$ cat src/rtl/fetch_decode_queue_pkg.sv
// Shared types and constants for the fetch-to-decode elastic queue.
package fetch_decode_queue_pkg;

  localparam logic [31:0] nop_instr = 32'h0000_0013;

  typedef struct packed {
    logic [31:0] instr;
    logic [31:0] pc;
  } fetch_pkt_t;

  function automatic logic [31:0] sat_inc32(input logic [31:0] v);
    return (v == 32'hFFFF_FFFF) ? v : v + 32'd1;
  endfunction

endpackage

$ cat src/rtl/fetch_decode_queue_if.sv
// Fetch-side and decode-side handshake bundle for the fetch/decode queue.
interface fetch_decode_queue_if;

  logic        if_valid;
  logic [31:0] if_instr;
  logic [31:0] if_pc;
  logic        if_ready;
  logic        flush;
  logic        id_ready;
  logic        id_valid;
  logic [31:0] id_instr;
  logic [31:0] id_pc;

  // master: the fetch/decode environment around the queue
  modport master (
    output if_valid, if_instr, if_pc, flush, id_ready,
    input  if_ready, id_valid, id_instr, id_pc
  );

  modport slave (
    input  if_valid, if_instr, if_pc, flush, id_ready,
    output if_ready, id_valid, id_instr, id_pc
  );

endinterface

$ cat src/rtl/fetch_decode_queue_mem.sv
// Register-array storage for the queue: one write port, one combinational read port.
module fetch_queue_mem
  import fetch_decode_queue_pkg::*;
#(
  parameter int unsigned DEPTH = 2,
  parameter int unsigned AW    = 1
) (
  input  logic          clk,
  input  logic          we,
  input  logic [AW-1:0] waddr,
  input  fetch_pkt_t    wdata,
  input  logic [AW-1:0] raddr,
  output fetch_pkt_t    rdata
);

  // Contents are deliberately not reset; the control logic never exposes stale entries.
  fetch_pkt_t mem [DEPTH];

  always_ff @(posedge clk) begin
    if (we) mem[waddr] <= wdata;
  end

  assign rdata = mem[raddr];

endmodule

$ cat src/rtl/fetch_decode_queue.sv
// Elastic IF/ID buffer: absorbs decode stalls, drives fetch back-pressure, presents NOPs when empty.
module fetch_decode_queue
  import fetch_decode_queue_pkg::*;
#(
  parameter int unsigned DEPTH     = 2,
  parameter logic [31:0] NOP_INSTR = nop_instr
) (
  input  logic                       clk,
  input  logic                       nrst,
  fetch_decode_queue_if.slave        bus,
  output logic [$clog2(DEPTH+1)-1:0] occupancy,
  output logic [31:0]                bubble_cnt
);

  localparam int unsigned PW = $clog2(DEPTH);
  localparam int unsigned CW = $clog2(DEPTH+1);
  localparam logic [CW-1:0] DEPTH_C  = CW'(DEPTH);
  localparam logic [PW-1:0] PTR_LAST = PW'(DEPTH - 1);

  logic [CW-1:0] count_q;
  logic [PW-1:0] rd_ptr_q;
  logic [PW-1:0] wr_ptr_q;
  logic [31:0]   bubble_q;

  logic       push;
  logic       pop;
  logic       starve;
  fetch_pkt_t wdata;
  fetch_pkt_t head;

  // Explicit wrap compare keeps non-power-of-2 depths legal.
  function automatic logic [PW-1:0] ptr_next(input logic [PW-1:0] p);
    return (p == PTR_LAST) ? '0 : p + 1'b1;
  endfunction

  assign bus.if_ready = (count_q < DEPTH_C);
  assign bus.id_valid = (count_q != '0);

  assign push   = bus.if_valid & bus.if_ready & ~bus.flush;
  assign pop    = bus.id_valid & bus.id_ready & ~bus.flush;
  assign starve = bus.id_ready & ~bus.id_valid & ~bus.flush;

  assign wdata.instr = bus.if_instr;
  assign wdata.pc    = bus.if_pc;

  fetch_queue_mem #(
    .DEPTH (DEPTH),
    .AW    (PW)
  ) u_mem (
    .clk   (clk),
    .we    (push),
    .waddr (wr_ptr_q),
    .wdata (wdata),
    .raddr (rd_ptr_q),
    .rdata (head)
  );

  assign bus.id_instr = bus.id_valid ? head.instr : NOP_INSTR;
  assign bus.id_pc    = bus.id_valid ? head.pc    : 32'd0;

  always_ff @(posedge clk) begin
    if (!nrst) begin
      count_q  <= '0;
      rd_ptr_q <= '0;
      wr_ptr_q <= '0;
    end else if (bus.flush) begin
      count_q  <= '0;
      rd_ptr_q <= '0;
      wr_ptr_q <= '0;
    end else begin
      if (push) wr_ptr_q <= ptr_next(wr_ptr_q);
      if (pop)  rd_ptr_q <= ptr_next(rd_ptr_q);
      if (push && !pop)      count_q <= count_q + 1'b1;
      else if (pop && !push) count_q <= count_q - 1'b1;
    end
  end

  always_ff @(posedge clk) begin
    if (!nrst)       bubble_q <= '0;
    else if (starve) bubble_q <= sat_inc32(bubble_q);
  end

  assign occupancy  = count_q;
  assign bubble_cnt = bubble_q;

endmodule

$ cat src/flat_wrapper.sv
// flat-port wrapper written by rule: the top's interface ports become plain ports
module fetch_decode_queue_flat import fetch_decode_queue_pkg::*;
#(
  parameter int unsigned DEPTH     = 2,
  parameter logic [31:0] NOP_INSTR = nop_instr
)
  (clk, nrst, occupancy, bubble_cnt, bus_if_valid, bus_if_instr, bus_if_pc, bus_flush, bus_id_ready, bus_if_ready, bus_id_valid, bus_id_instr, bus_id_pc);
  fetch_decode_queue_if bus_i ();
  input  logic clk;
  input  logic nrst;
  output logic [$clog2(DEPTH+1)-1:0] occupancy;
  output logic [31:0] bubble_cnt;
  input wire logic [$bits(bus_i.if_valid)-1:0] bus_if_valid;
  input wire logic [$bits(bus_i.if_instr)-1:0] bus_if_instr;
  input wire logic [$bits(bus_i.if_pc)-1:0] bus_if_pc;
  input wire logic [$bits(bus_i.flush)-1:0] bus_flush;
  input wire logic [$bits(bus_i.id_ready)-1:0] bus_id_ready;
  output wire logic [$bits(bus_i.if_ready)-1:0] bus_if_ready;
  output wire logic [$bits(bus_i.id_valid)-1:0] bus_id_valid;
  output wire logic [$bits(bus_i.id_instr)-1:0] bus_id_instr;
  output wire logic [$bits(bus_i.id_pc)-1:0] bus_id_pc;
  assign bus_i.if_valid = bus_if_valid;
  assign bus_i.if_instr = bus_if_instr;
  assign bus_i.if_pc = bus_if_pc;
  assign bus_i.flush = bus_flush;
  assign bus_i.id_ready = bus_id_ready;
  assign bus_if_ready = bus_i.if_ready;
  assign bus_id_valid = bus_i.id_valid;
  assign bus_id_instr = bus_i.id_instr;
  assign bus_id_pc = bus_i.id_pc;
  fetch_decode_queue #(.DEPTH(DEPTH), .NOP_INSTR(NOP_INSTR)) u_core (.clk(clk), .nrst(nrst), .bus(bus_i), .occupancy(occupancy), .bubble_cnt(bubble_cnt));
endmodule
$ cat config.mk
export PLATFORM = asap7
export DESIGN_NAME = fetch_decode_queue_flat
export DESIGN_NICKNAME = d
export VERILOG_FILES = /design/src/rtl/fetch_decode_queue_pkg.sv /design/src/rtl/fetch_decode_queue_if.sv /design/src/rtl/fetch_decode_queue_mem.sv /design/src/rtl/fetch_decode_queue.sv /design/src/flat_wrapper.sv
export SDC_FILE = /design/constraint.sdc
export NUM_CORES = 1
export LEC_CHECK = 0
export BUFFER_PORTS_ARGS = -buffer_cell BUFx2_ASAP7_75t_R
export CAP_MARGIN = 20
export CORE_MARGIN = 1.2
export CORE_UTILIZATION = 30
export CORNER = TC
export DETAILED_ROUTE_END_ITERATION = 8
export GPL_TIMING_DRIVEN = 0
export PLACE_DENSITY_LB_ADDON = 0.1
export SLEW_MARGIN = 15
export SYNTH_ARGS = -nofsm -noshare
export SYNTH_HDL_FRONTEND = slang
export SYNTH_SLANG_ARGS = --single-unit
$ cat constraint.sdc
# times in ps, capacitances in fF
create_clock -name clk -period 590 [get_ports clk]
set_input_delay 59 -clock clk [delete_from_list [all_inputs] [get_ports clk]]
set_output_delay 59 -clock clk [all_outputs]
set_load 2 [all_outputs]
=== After elaboration in Yosys (flattened, before gate mapping) ===
Memory sizes are Yosys's and may differ from the RTL's. A register that Yosys moved wholly into a read port is not among the register bits.
Index checks and enable logic that the tools add are counted.

* Flip-flop bits (word level): 36
* Output and inout bits: 100
* Bits in writable memories: 128
* Word-level logic and storage cells: 40
* Memories kept: 1
* Bits of input ports: 69

* Reduce and logical (&&, ||, !) cells: 8
* Bitwise logic cells: 10
* Magnitude comparators: 1
* Eq/ne operators: 1
* $add $sub $neg: 5
* Mux-type cells: 10

{| class="wikitable"
|+ Memory list
! memory !! depth !! width !! rd ports !! clocked after Yosys merged registers in !! wr ports !! line !! RTL
|-
| u_core.u_mem.mem || 2 || 64 || 1 || 1 || 1 || fetch_decode_queue_mem.sv:17 || <nowiki>fetch_pkt_t mem [DEPTH];</nowiki>
|}

{| class="wikitable"
|+ Operators by type and width
! cell !! count
|-
| $mux W32 || 2
|-
| $add A32 B1 Y32 const B || 1
|-
| $eq A32 B32 Y1 const B || 1
|-
| $and A1 B1 Y1 || 6
|-
| $mux W1 || 6
|-
| $mux W2 || 2
|-
| $not A1 Y1 || 4
|-
| $reduce_bool A2 Y1 || 2
|-
| $add A1 B1 Y1 const B || 2
|-
| $add A2 B1 Y2 const B || 1
|-
| $logic_and A1 B1 Y1 || 2
|-
| $logic_not A1 Y1 || 2
|-
| $lt A2 B2 Y1 const B || 1
|-
| $reduce_and A2 Y1 || 1
|-
| $reduce_or A2 Y1 || 1
|-
| $sub A2 B1 Y2 const B || 1
|}

=== Longest topological paths before layout ===
Gate-level depths: netlist of the first run.

* Depth after elaboration: 7
* Gate-level depth with buffers: 7
* Mapped depth without buffers: 6

=== Hierarchy ===
Synthesis of the first run repeated with hierarchy kept, for this count alone.

* Cell total of the unflattened synthesis: 917
* Area, all modules: 114.818 µm²

{| class="wikitable"
|+ Modules (own cells, without submodules)
! module !! instances !! cells each !! sequential area each (µm²) !! area an instance (µm²)
|-
| fetch_queue_mem || 1 || 627 || 37.325 || 81.502
|-
| fetch_decode_queue || 1 || 290 || 10.498 || 33.315
|}

=== Worst setup path before layout of the first run ===
No wires, ideal clock.

* Path type: reg2reg
* Start: register u_core.bubble_q[21], in the netlist u_core.bubble_cnt[21]
* End: register u_core.bubble_q[13], in the netlist u_core.bubble_cnt[13]
* Cell stages (with the launch flop): 8
* Data arrival time: 296.5 ps
* Slack: 278.6 ps
* Library setup time: 14.9 ps
* Path buffers: 1
* Clock period less this slack: 311.4 ps
* Required time: 575.1 ps
* Cell sequence: DFFHQNx1 > OR4x1 > OR4x1 > OA31x2 > BUFx6f > NAND2x2 > XNOR2x1 > AND2x4

* Longest elaborated chain between the ends: 3

{| class="wikitable"
|+ RTL lines
! element !! line !! RTL
|-
| from (decl) || fetch_decode_queue.sv:23 || <nowiki>logic [31:0] bubble_q;</nowiki>
|-
| from (signal assigned) || fetch_decode_queue.sv:80 || <nowiki>else if (starve) bubble_q <= sat_inc32(bubble_q);</nowiki>
|-
| $eq A32 B32 Y1 || fetch_decode_queue_pkg.sv:12 || <nowiki>return (v == 32'hFFFF_FFFF) ? v : v + 32'd1;</nowiki>
|-
| $not A1 Y1 (no line) || - ||
|-
| $reduce_and A2 Y1 (no line) || - ||
|}

Every way passes these cells.
A chain may end at the register's enable or synchronous reset.

=== Worst setup path after layout of the first run ===
* Start: register u_core.count_q[1], in the netlist u_core.occupancy[1]
* End: output bus_id_instr[29]

* Longest elaborated chain between the ends: 2

{| class="wikitable"
|+ RTL lines
! element !! line !! RTL
|-
| from (decl) || fetch_decode_queue.sv:20 || <nowiki>logic [CW-1:0] count_q;</nowiki>
|-
| from (signal assigned) || fetch_decode_queue.sv:73 || <nowiki>if (push && !pop) count_q <= count_q + 1'b1;</nowiki>
|-
| from (signal assigned) || fetch_decode_queue.sv:74 || <nowiki>else if (pop && !push) count_q <= count_q - 1'b1;</nowiki>
|-
| $reduce_bool A2 Y1 || fetch_decode_queue.sv:37 || <nowiki>assign bus.id_valid = (count_q != '0);</nowiki>
|-
| $mux W32 || fetch_decode_queue.sv:58 || <nowiki>assign bus.id_instr = bus.id_valid ? head.instr : NOP_INSTR;</nowiki>
|-
| to (decl) || flat_wrapper.sv:20 || <nowiki>output wire logic [$bits(bus_i.id_instr)-1:0] bus_id_instr;</nowiki>
|}

Every way passes these cells.

==> results of run 1 <==
==> state kept, by name (all words and copies together) (netlist names), named ones only <==
register and count:
u_core.u_mem.mem 128, u_core.wr_ptr_q 1, u_core.occupancy 2, u_core.bubble_cnt 32
u_core.rd_ptr_q 1
==> per-stage QoR <==
| step | instances | worst slack, ps |
|---|---|---|
| 3_3_place_gp | 1150 | 245 |
| 5_1_grt | 1247 | 147 |
| 6_report | 1247 | 174 |
| 4_1_cts | 1246 | 161 |
| 2_1_floorplan | 846 | 279 |
| 3_5_place_dp | 1150 | 245 |
==> Yosys cell counts (all sizes together) <==
library cell    n
XNOR2          20
AND2           21
NAND2          69
NOR3            9
AO21          137
OR5             5
BUF            55
NOR2          135
OA21            6
OR4            10
OA31            1
AND3           15
NAND3           1
OR2             2
INV           103
OR3             6
AOI21           5
DFFHQN        165
OAI21           3
AND4           12
OA211          64
AOI211          2
==> where the power goes <==
| group | internal (mW) | total, mW | switching (mW) |
|---|---|---|---|
| logic | 0.103 | 0.177 | 0.0733 |
| registers | 0.429 | 0.473 | 0.0440 |
| clock network | 0.229 | 0.356 | 0.127 |
| total | 0.761 | 1.01 | 0.244 |
==> critical path: cells and delay by family (launching register included) <==
| kind | cells | cell delay [ps] |
|---|---|---|
| compound gates | 1 | 35 |
| buf+inv | 3 | 108 |
| flops | 1 | 78 |
| simple gates | 1 | 44 |
==> worst paths after layout <==
kind	start	end	slack, ps
max	u_core.occupancy[1]$_SDFFE_PP0P_	bus_id_instr[29]	174
min	nrst	u_core.bubble_cnt[12]$_SDFFE_PN0P_	8
max reg2reg	u_core.bubble_cnt[21]$_SDFFE_PN0P_	u_core.bubble_cnt[2]$_SDFFE_PN0P_	247
min reg2reg	u_core.bubble_cnt[31]$_SDFFE_PN0P_	u_core.bubble_cnt[31]$_SDFFE_PN0P_	57
==> what timing repair did <==
action | in CTS | in global routing
hold buffers | 64 | 1
hold endpoints to repair | 127 | 2
setup endpoints to repair | 0 | 0
resized for setup | 0 | 0
==> layout make-up <==
| cell class | count | area, µm² |
|---|---|---|
| Fill cell | 1894 | 216 |
| Multi-Input combinational cell | 523 | 51.4 |
| Sequential cell | 165 | 48.1 |
| Timing Repair Buffer | 231 | 16.8 |
| Clock buffer | 32 | 6.56 |
| Inverter | 103 | 4.51 |
| Buffer | 55 | 4.16 |
| Tap cell | 138 | 4.02 |
==> per-layer routing <==
layer / up-vias / track usage (%) / share of wire, %
M2: 4311 / 16.6 / 43
M6: 0 / 0 / 0
M4: 104 / 2.82 / 7.3
M7: - / 0 / 0
M5: 0 / 2.43 / 3.9
M3: 355 / 13.8 / 46
M1: 3249 / - / -
==> logic make-up after synthesis <==
kind of cell / after synthesis / share of synthesized area, %
AOI/OAI and AO/OA: 218 / 19.9
xor gates and xnor gates: 20 / 3.10
buffers and inverters: 158 / 8.00
DFF: 165 / 44.5
and+or+nand+nor: 285 / 24.5
==> layout by cell type, fill, tap and decap left out <==
cell,n
OR3x1,6
NAND2x1,67
AOI21x1,5
OA21x2,6
NOR2x1,135
DFFHQNx1,165
BUFx4f,2
OA211x2,64
OR5x1,5
AO21x1,137
BUFx2,287
NOR3x1,9
BUFx4,1
XNOR2x1,10
OR4x1,10
NAND3x2,1
AND4x1,12
BUFx6f,2
BUFx10,23
OAI21x1,3
INVx1,103
BUFx24,3
AOI211x1,2
AND3x1,13
NAND2x2,2
XNOR2x2,10
OR2x2,2
OA31x2,1
AND3x2,2
AND2x2,19
AND2x4,2
==> results.yml, run 1 <==
run_status:
  status: "completed"
cells_and_area:
  area_growth_pct: 25.3
  final_nets: 1165
  drive_gt1_share_pct: 38.5
  diodes: 0
  fin_area_um2: 136
  postLayoutCoreUtil_pct: 38.5
sta:
  period_minus_slack_ps: 416
  setup-violations-final: 0
  rsz0062_at_grt: "false"
  min_period_over_period_pct: 70.5
  skew_ps: 5.10
  final_hold_viol_count: 0
  slew_headroom_pct: 58.5
  worstMarginPinSlew_ps: 133
  slew_violations: 0
  max_freq_ghz: 2.40
  hold_ws_ps: 8.38
  setup_tns_ps: 0
routing:
  vias: 8019
  dr.first_iter.drc_count: 142
  ant_nets: 0
  wl_um: 2740
  wl_per_cell_um: 2.20
  routed-wl-m4_um: 200
  vias_per_cell: 6.43
  drc: 0
  wl_m2_um: 1180
  dr_wl_m3_um: 1250
  dr.pass1.iters: 4
floorplan:
  start_util_pct: 30.7
  dieArea_um2: 458
  die_h_um: 21.4
  row_count: 69
  io_pins: 169
  die_w_um: 21.4
  coreArea_um2: 352
cts:
  clock_latency_ps: 86
  cts.clk_slew.worst_paths_ps: 17
  cts_inserted_buffers: 17
  cts-htree-levels: 4
  cts_setup_buffers: 0
  ctsRootBufferMaster: "BUFx4"
  cts_tree: "done"
  clk_path_buf_depth: 2
  clock-sinks: 165
global_routing:
  grt_max_degree: 17
  grt_pass1_vias: 7567
  track_usage_pct: 7.29
  overflow: 0
  grt_first_pass_wirelength_um: 4120
yosys:
  syn_avg_cell_area_um2: 0.128
  syn_inst: 846
  synth.distinct_cells: 27
  syn-num-nets: 915
  yosys-top-cells-area: "DFFHQNx1 44%, AO21x1 11%, NOR2x1 11%"
  synth_area_um2: 108
  yosysWarningCount: 1
  synth_seq_area_share_pct: 44.5
  synth_top_area_share_pct: 44.5
  ys_seq_elements: 165
  synth_top_area_cell: "DFFHQNx1"
power:
  irDropWorstVdd_mv: 2.12
  p_leak_nw: 122
  p_per_area_mw_per_mm2: 7410
  p_total_mw: 1.01
setup_path:
  startpoint_type: "register"
  cp_cell_sequence: "NAND2x1 > BUFx2 > BUFx2 > OA211x2 > BUFx2"
  slowest_delay_ps: 78
  crit_type: "reg2out"
  critical_path.max_fanout: 10
  critPathCaptureType: "output pin"
  required_ps: 531
  slowest_stage: "DFFHQNx1"
  arrival_ps: 357
  cp_common_cell: "BUFx2"
  reg2reg_depth: 7
hold_path:
  hp-class: "in2reg"
  hold_depth: 2
placement:
  dp_hpwl_um: 1970
  finalWeightedCongestion: 0.524
  place_area_um2: 124
  port_buffers: 166
run:
  max_cap_violations: 0
(Power assumes the default switching activity.)
==> run 2: changes to the inputs <==
==> constraint.sdc (replaced) <==
# times in ps, capacitances in fF
create_clock -name clk -period 365 [get_ports clk]
set_input_delay 36.5 -clock clk [delete_from_list [all_inputs] [get_ports clk]]
set_output_delay 36.5 -clock clk [all_outputs]
set_load 2 [all_outputs]
==> run 2 against run 1 <==
Against the previous run:
- utilization increased by 2.0 points
- cell area grew 5.2%
- via count is 4.5% higher
- flip-flop and latch count stayed put
- sequential share of layout area decreased by 1.7 points
- largest cell class unchanged
==> results.yml, run 2 (synthesis results as in run 1) <==
run_status:
  status: "completed"
cells_and_area:
  regMostFlops: "u_core.u_mem.mem"
  fin_area_um2: 143
  final_nets: 1258
  fillers: 1946
  largest_register_ffs: 128
  mostFrequentLayoutCells: "372 x BUFx2, 163 x DFFHQNx1, 137 x AO21x1"
  area_growth_pct: 31.8
  layout_commonest_cell: "BUFx2"
  drive_gt1_share_pct: 43.5
  diodes: 0
sta:
  max_freq_ghz: 2.89
  skew_ps: 5.10
  min_period_over_period_pct: 94.8
  period_minus_slack_ps: 346
  slew_violations: 0
  final_hold_viol_count: 0
  setup-violations-final: 0
  slew_headroom_pct: 58.0
  hold_ws_ps: 6.56
  rsz0062_at_grt: "false"
  setup_tns_ps: 0
  worstMarginPinSlew_ps: 134
floorplan:
  coreArea_um2: 352
  start_util_pct: 30.7
  die_w_um: 21.4
  row_count: 69
  die_h_um: 21.4
  io_pins: 169
  dieArea_um2: 458
cts:
  ctsRootBufferMaster: "BUFx4"
  clock-sinks: 165
  clk_path_buf_depth: 2
  cts_inserted_buffers: 17
  cts_tree: "done"
  clock_latency_ps: 86
  cts.clk_slew.worst_paths_ps: 16
  cts-htree-levels: 4
hold_path:
  hold_depth: 3
  hp-class: "in2reg"
  min_from: "bus_id_ready"
  hold_end: "u_core.rd_ptr_q$_SDFFE_PP0P_"
routing:
  wl_per_cell_um: 2.11
  dr.first_iter.drc_count: 140
  routed-wl-m4_um: 197
  wl_m2_um: 1220
  vias_per_cell: 6.25
  drc: 0
  vias: 8381
  ant_nets: 0
  dr.pass1.iters: 4
  dr_wl_m3_um: 1300
  wl_um: 2820
placement:
  finalWeightedCongestion: 0.524
  port_buffers: 166
  place_area_um2: 124
  dp_hpwl_um: 1970
global_routing:
  track_usage_pct: 7.39
  grt_pass1_vias: 7914
  grt_first_pass_wirelength_um: 4210
  grt_max_degree: 17
  overflow: 0
power:
  irDropWorstVdd_mv: 3.45
  p_leak_nw: 129
  p_per_area_mw_per_mm2: 11500
setup_path:
  r2r-end: "u_core.bubble_cnt[2]$_SDFFE_PN0P_"
  critPathCaptureType: "output pin"
  reg2reg_depth: 7
  arrival_ps: 310
  crit_type: "reg2out"
  required_ps: 329
  r2r_start: "u_core.bubble_cnt[21]$_SDFFE_PN0P_"
  critical_path.max_fanout: 10
  r2r_slack_ps: 23
  startpoint_type: "register"
run:
  max_cap_violations: 0
-- run 2: layout make-up --
type | count | area (µm²) | share of cell area [%]
plain buffers | 54 | 4.16 | 2.91
clock buffers | 32 | 6.56 | 4.60
inverters | 103 | 4.52 | 3.17
multi-input cells | 524 | 51.6 | 36.2
flip-flops and latches | 165 | 48.1 | 33.8
well taps | 138 | 4.02 | 2.82
repair buffers | 324 | 23.6 | 16.6
-- run 2: power breakdown --
group,internal (mW),switching [mW],total (mW)
combinational,0.179,0.123,0.302
sequential,0.693,0.0713,0.765
clock,0.371,0.206,0.577
total,1.24,0.400,1.64
-- run 2: repair_timing --
item,4_1_cts,5_1_grt
hold buffers,135,21
gates cloned,0,1
gates resized for setup,6,3
setup endpoints to repair,40,42
hold endpoints to repair,144,31
pin swaps,0,1
setup buffers,1,1
-- run 2: worst max path at each step --
stage                                            start                                 end  slack (ps)  cells after the start
floorplan           u_core.bubble_cnt[21]$_SDFFE_PN0P_  u_core.bubble_cnt[13]$_SDFFE_PN0P_          54                      7
global placement    u_core.bubble_cnt[21]$_SDFFE_PN0P_  u_core.bubble_cnt[13]$_SDFFE_PN0P_          20                      7
detailed placement  u_core.bubble_cnt[21]$_SDFFE_PN0P_  u_core.bubble_cnt[13]$_SDFFE_PN0P_          20                      7
CTS                                           register                        bus_id_pc[5]           3                      5
global route                                  register                       bus_id_pc[10]         0.1                      5
finish                                        register                       bus_id_pc[24]          19                      5
-- run 2: per-stage QoR --
| step | utilization [%] | worst slack [ps] | power (mW) | instances |
|---|---|---|---|---|
| after floorplan | - | 53.6 | 1.01 | 846 |
| after global placement | 35.3 | 20.3 | 1.06 | 1150 |
| after detailed placement | 35.3 | 19.7 | 1.06 | 1150 |
| after CTS | 40.0 | 2.99 | 1.65 | 1317 |
| after global routing | 40.5 | 0.148 | 1.69 | 1340 |
| final | 40.5 | 19.0 | 1.64 | 1340 |
-- run 2: critical path, stage by stage (launching register included) --
cell	delay, ps
DFFHQNx1	48
BUFx2	33
BUFx3	35
BUFx2	39
OA211x2	38
BUFx2	23
-- run 2: routing by layer --
| metal | vias up | GRT usage (%) | part of all wire (%) |
|---|---|---|---|
| M7 | - | 0 | 0 |
| M6 | 0 | 0 | 0 |
| M5 | 0 | 2.35 | 3.7 |
| M4 | 108 | 2.75 | 7.0 |
| M3 | 355 | 14.2 | 46 |
| M2 | 4481 | 16.9 | 43 |
| M1 | 3437 | - | - |
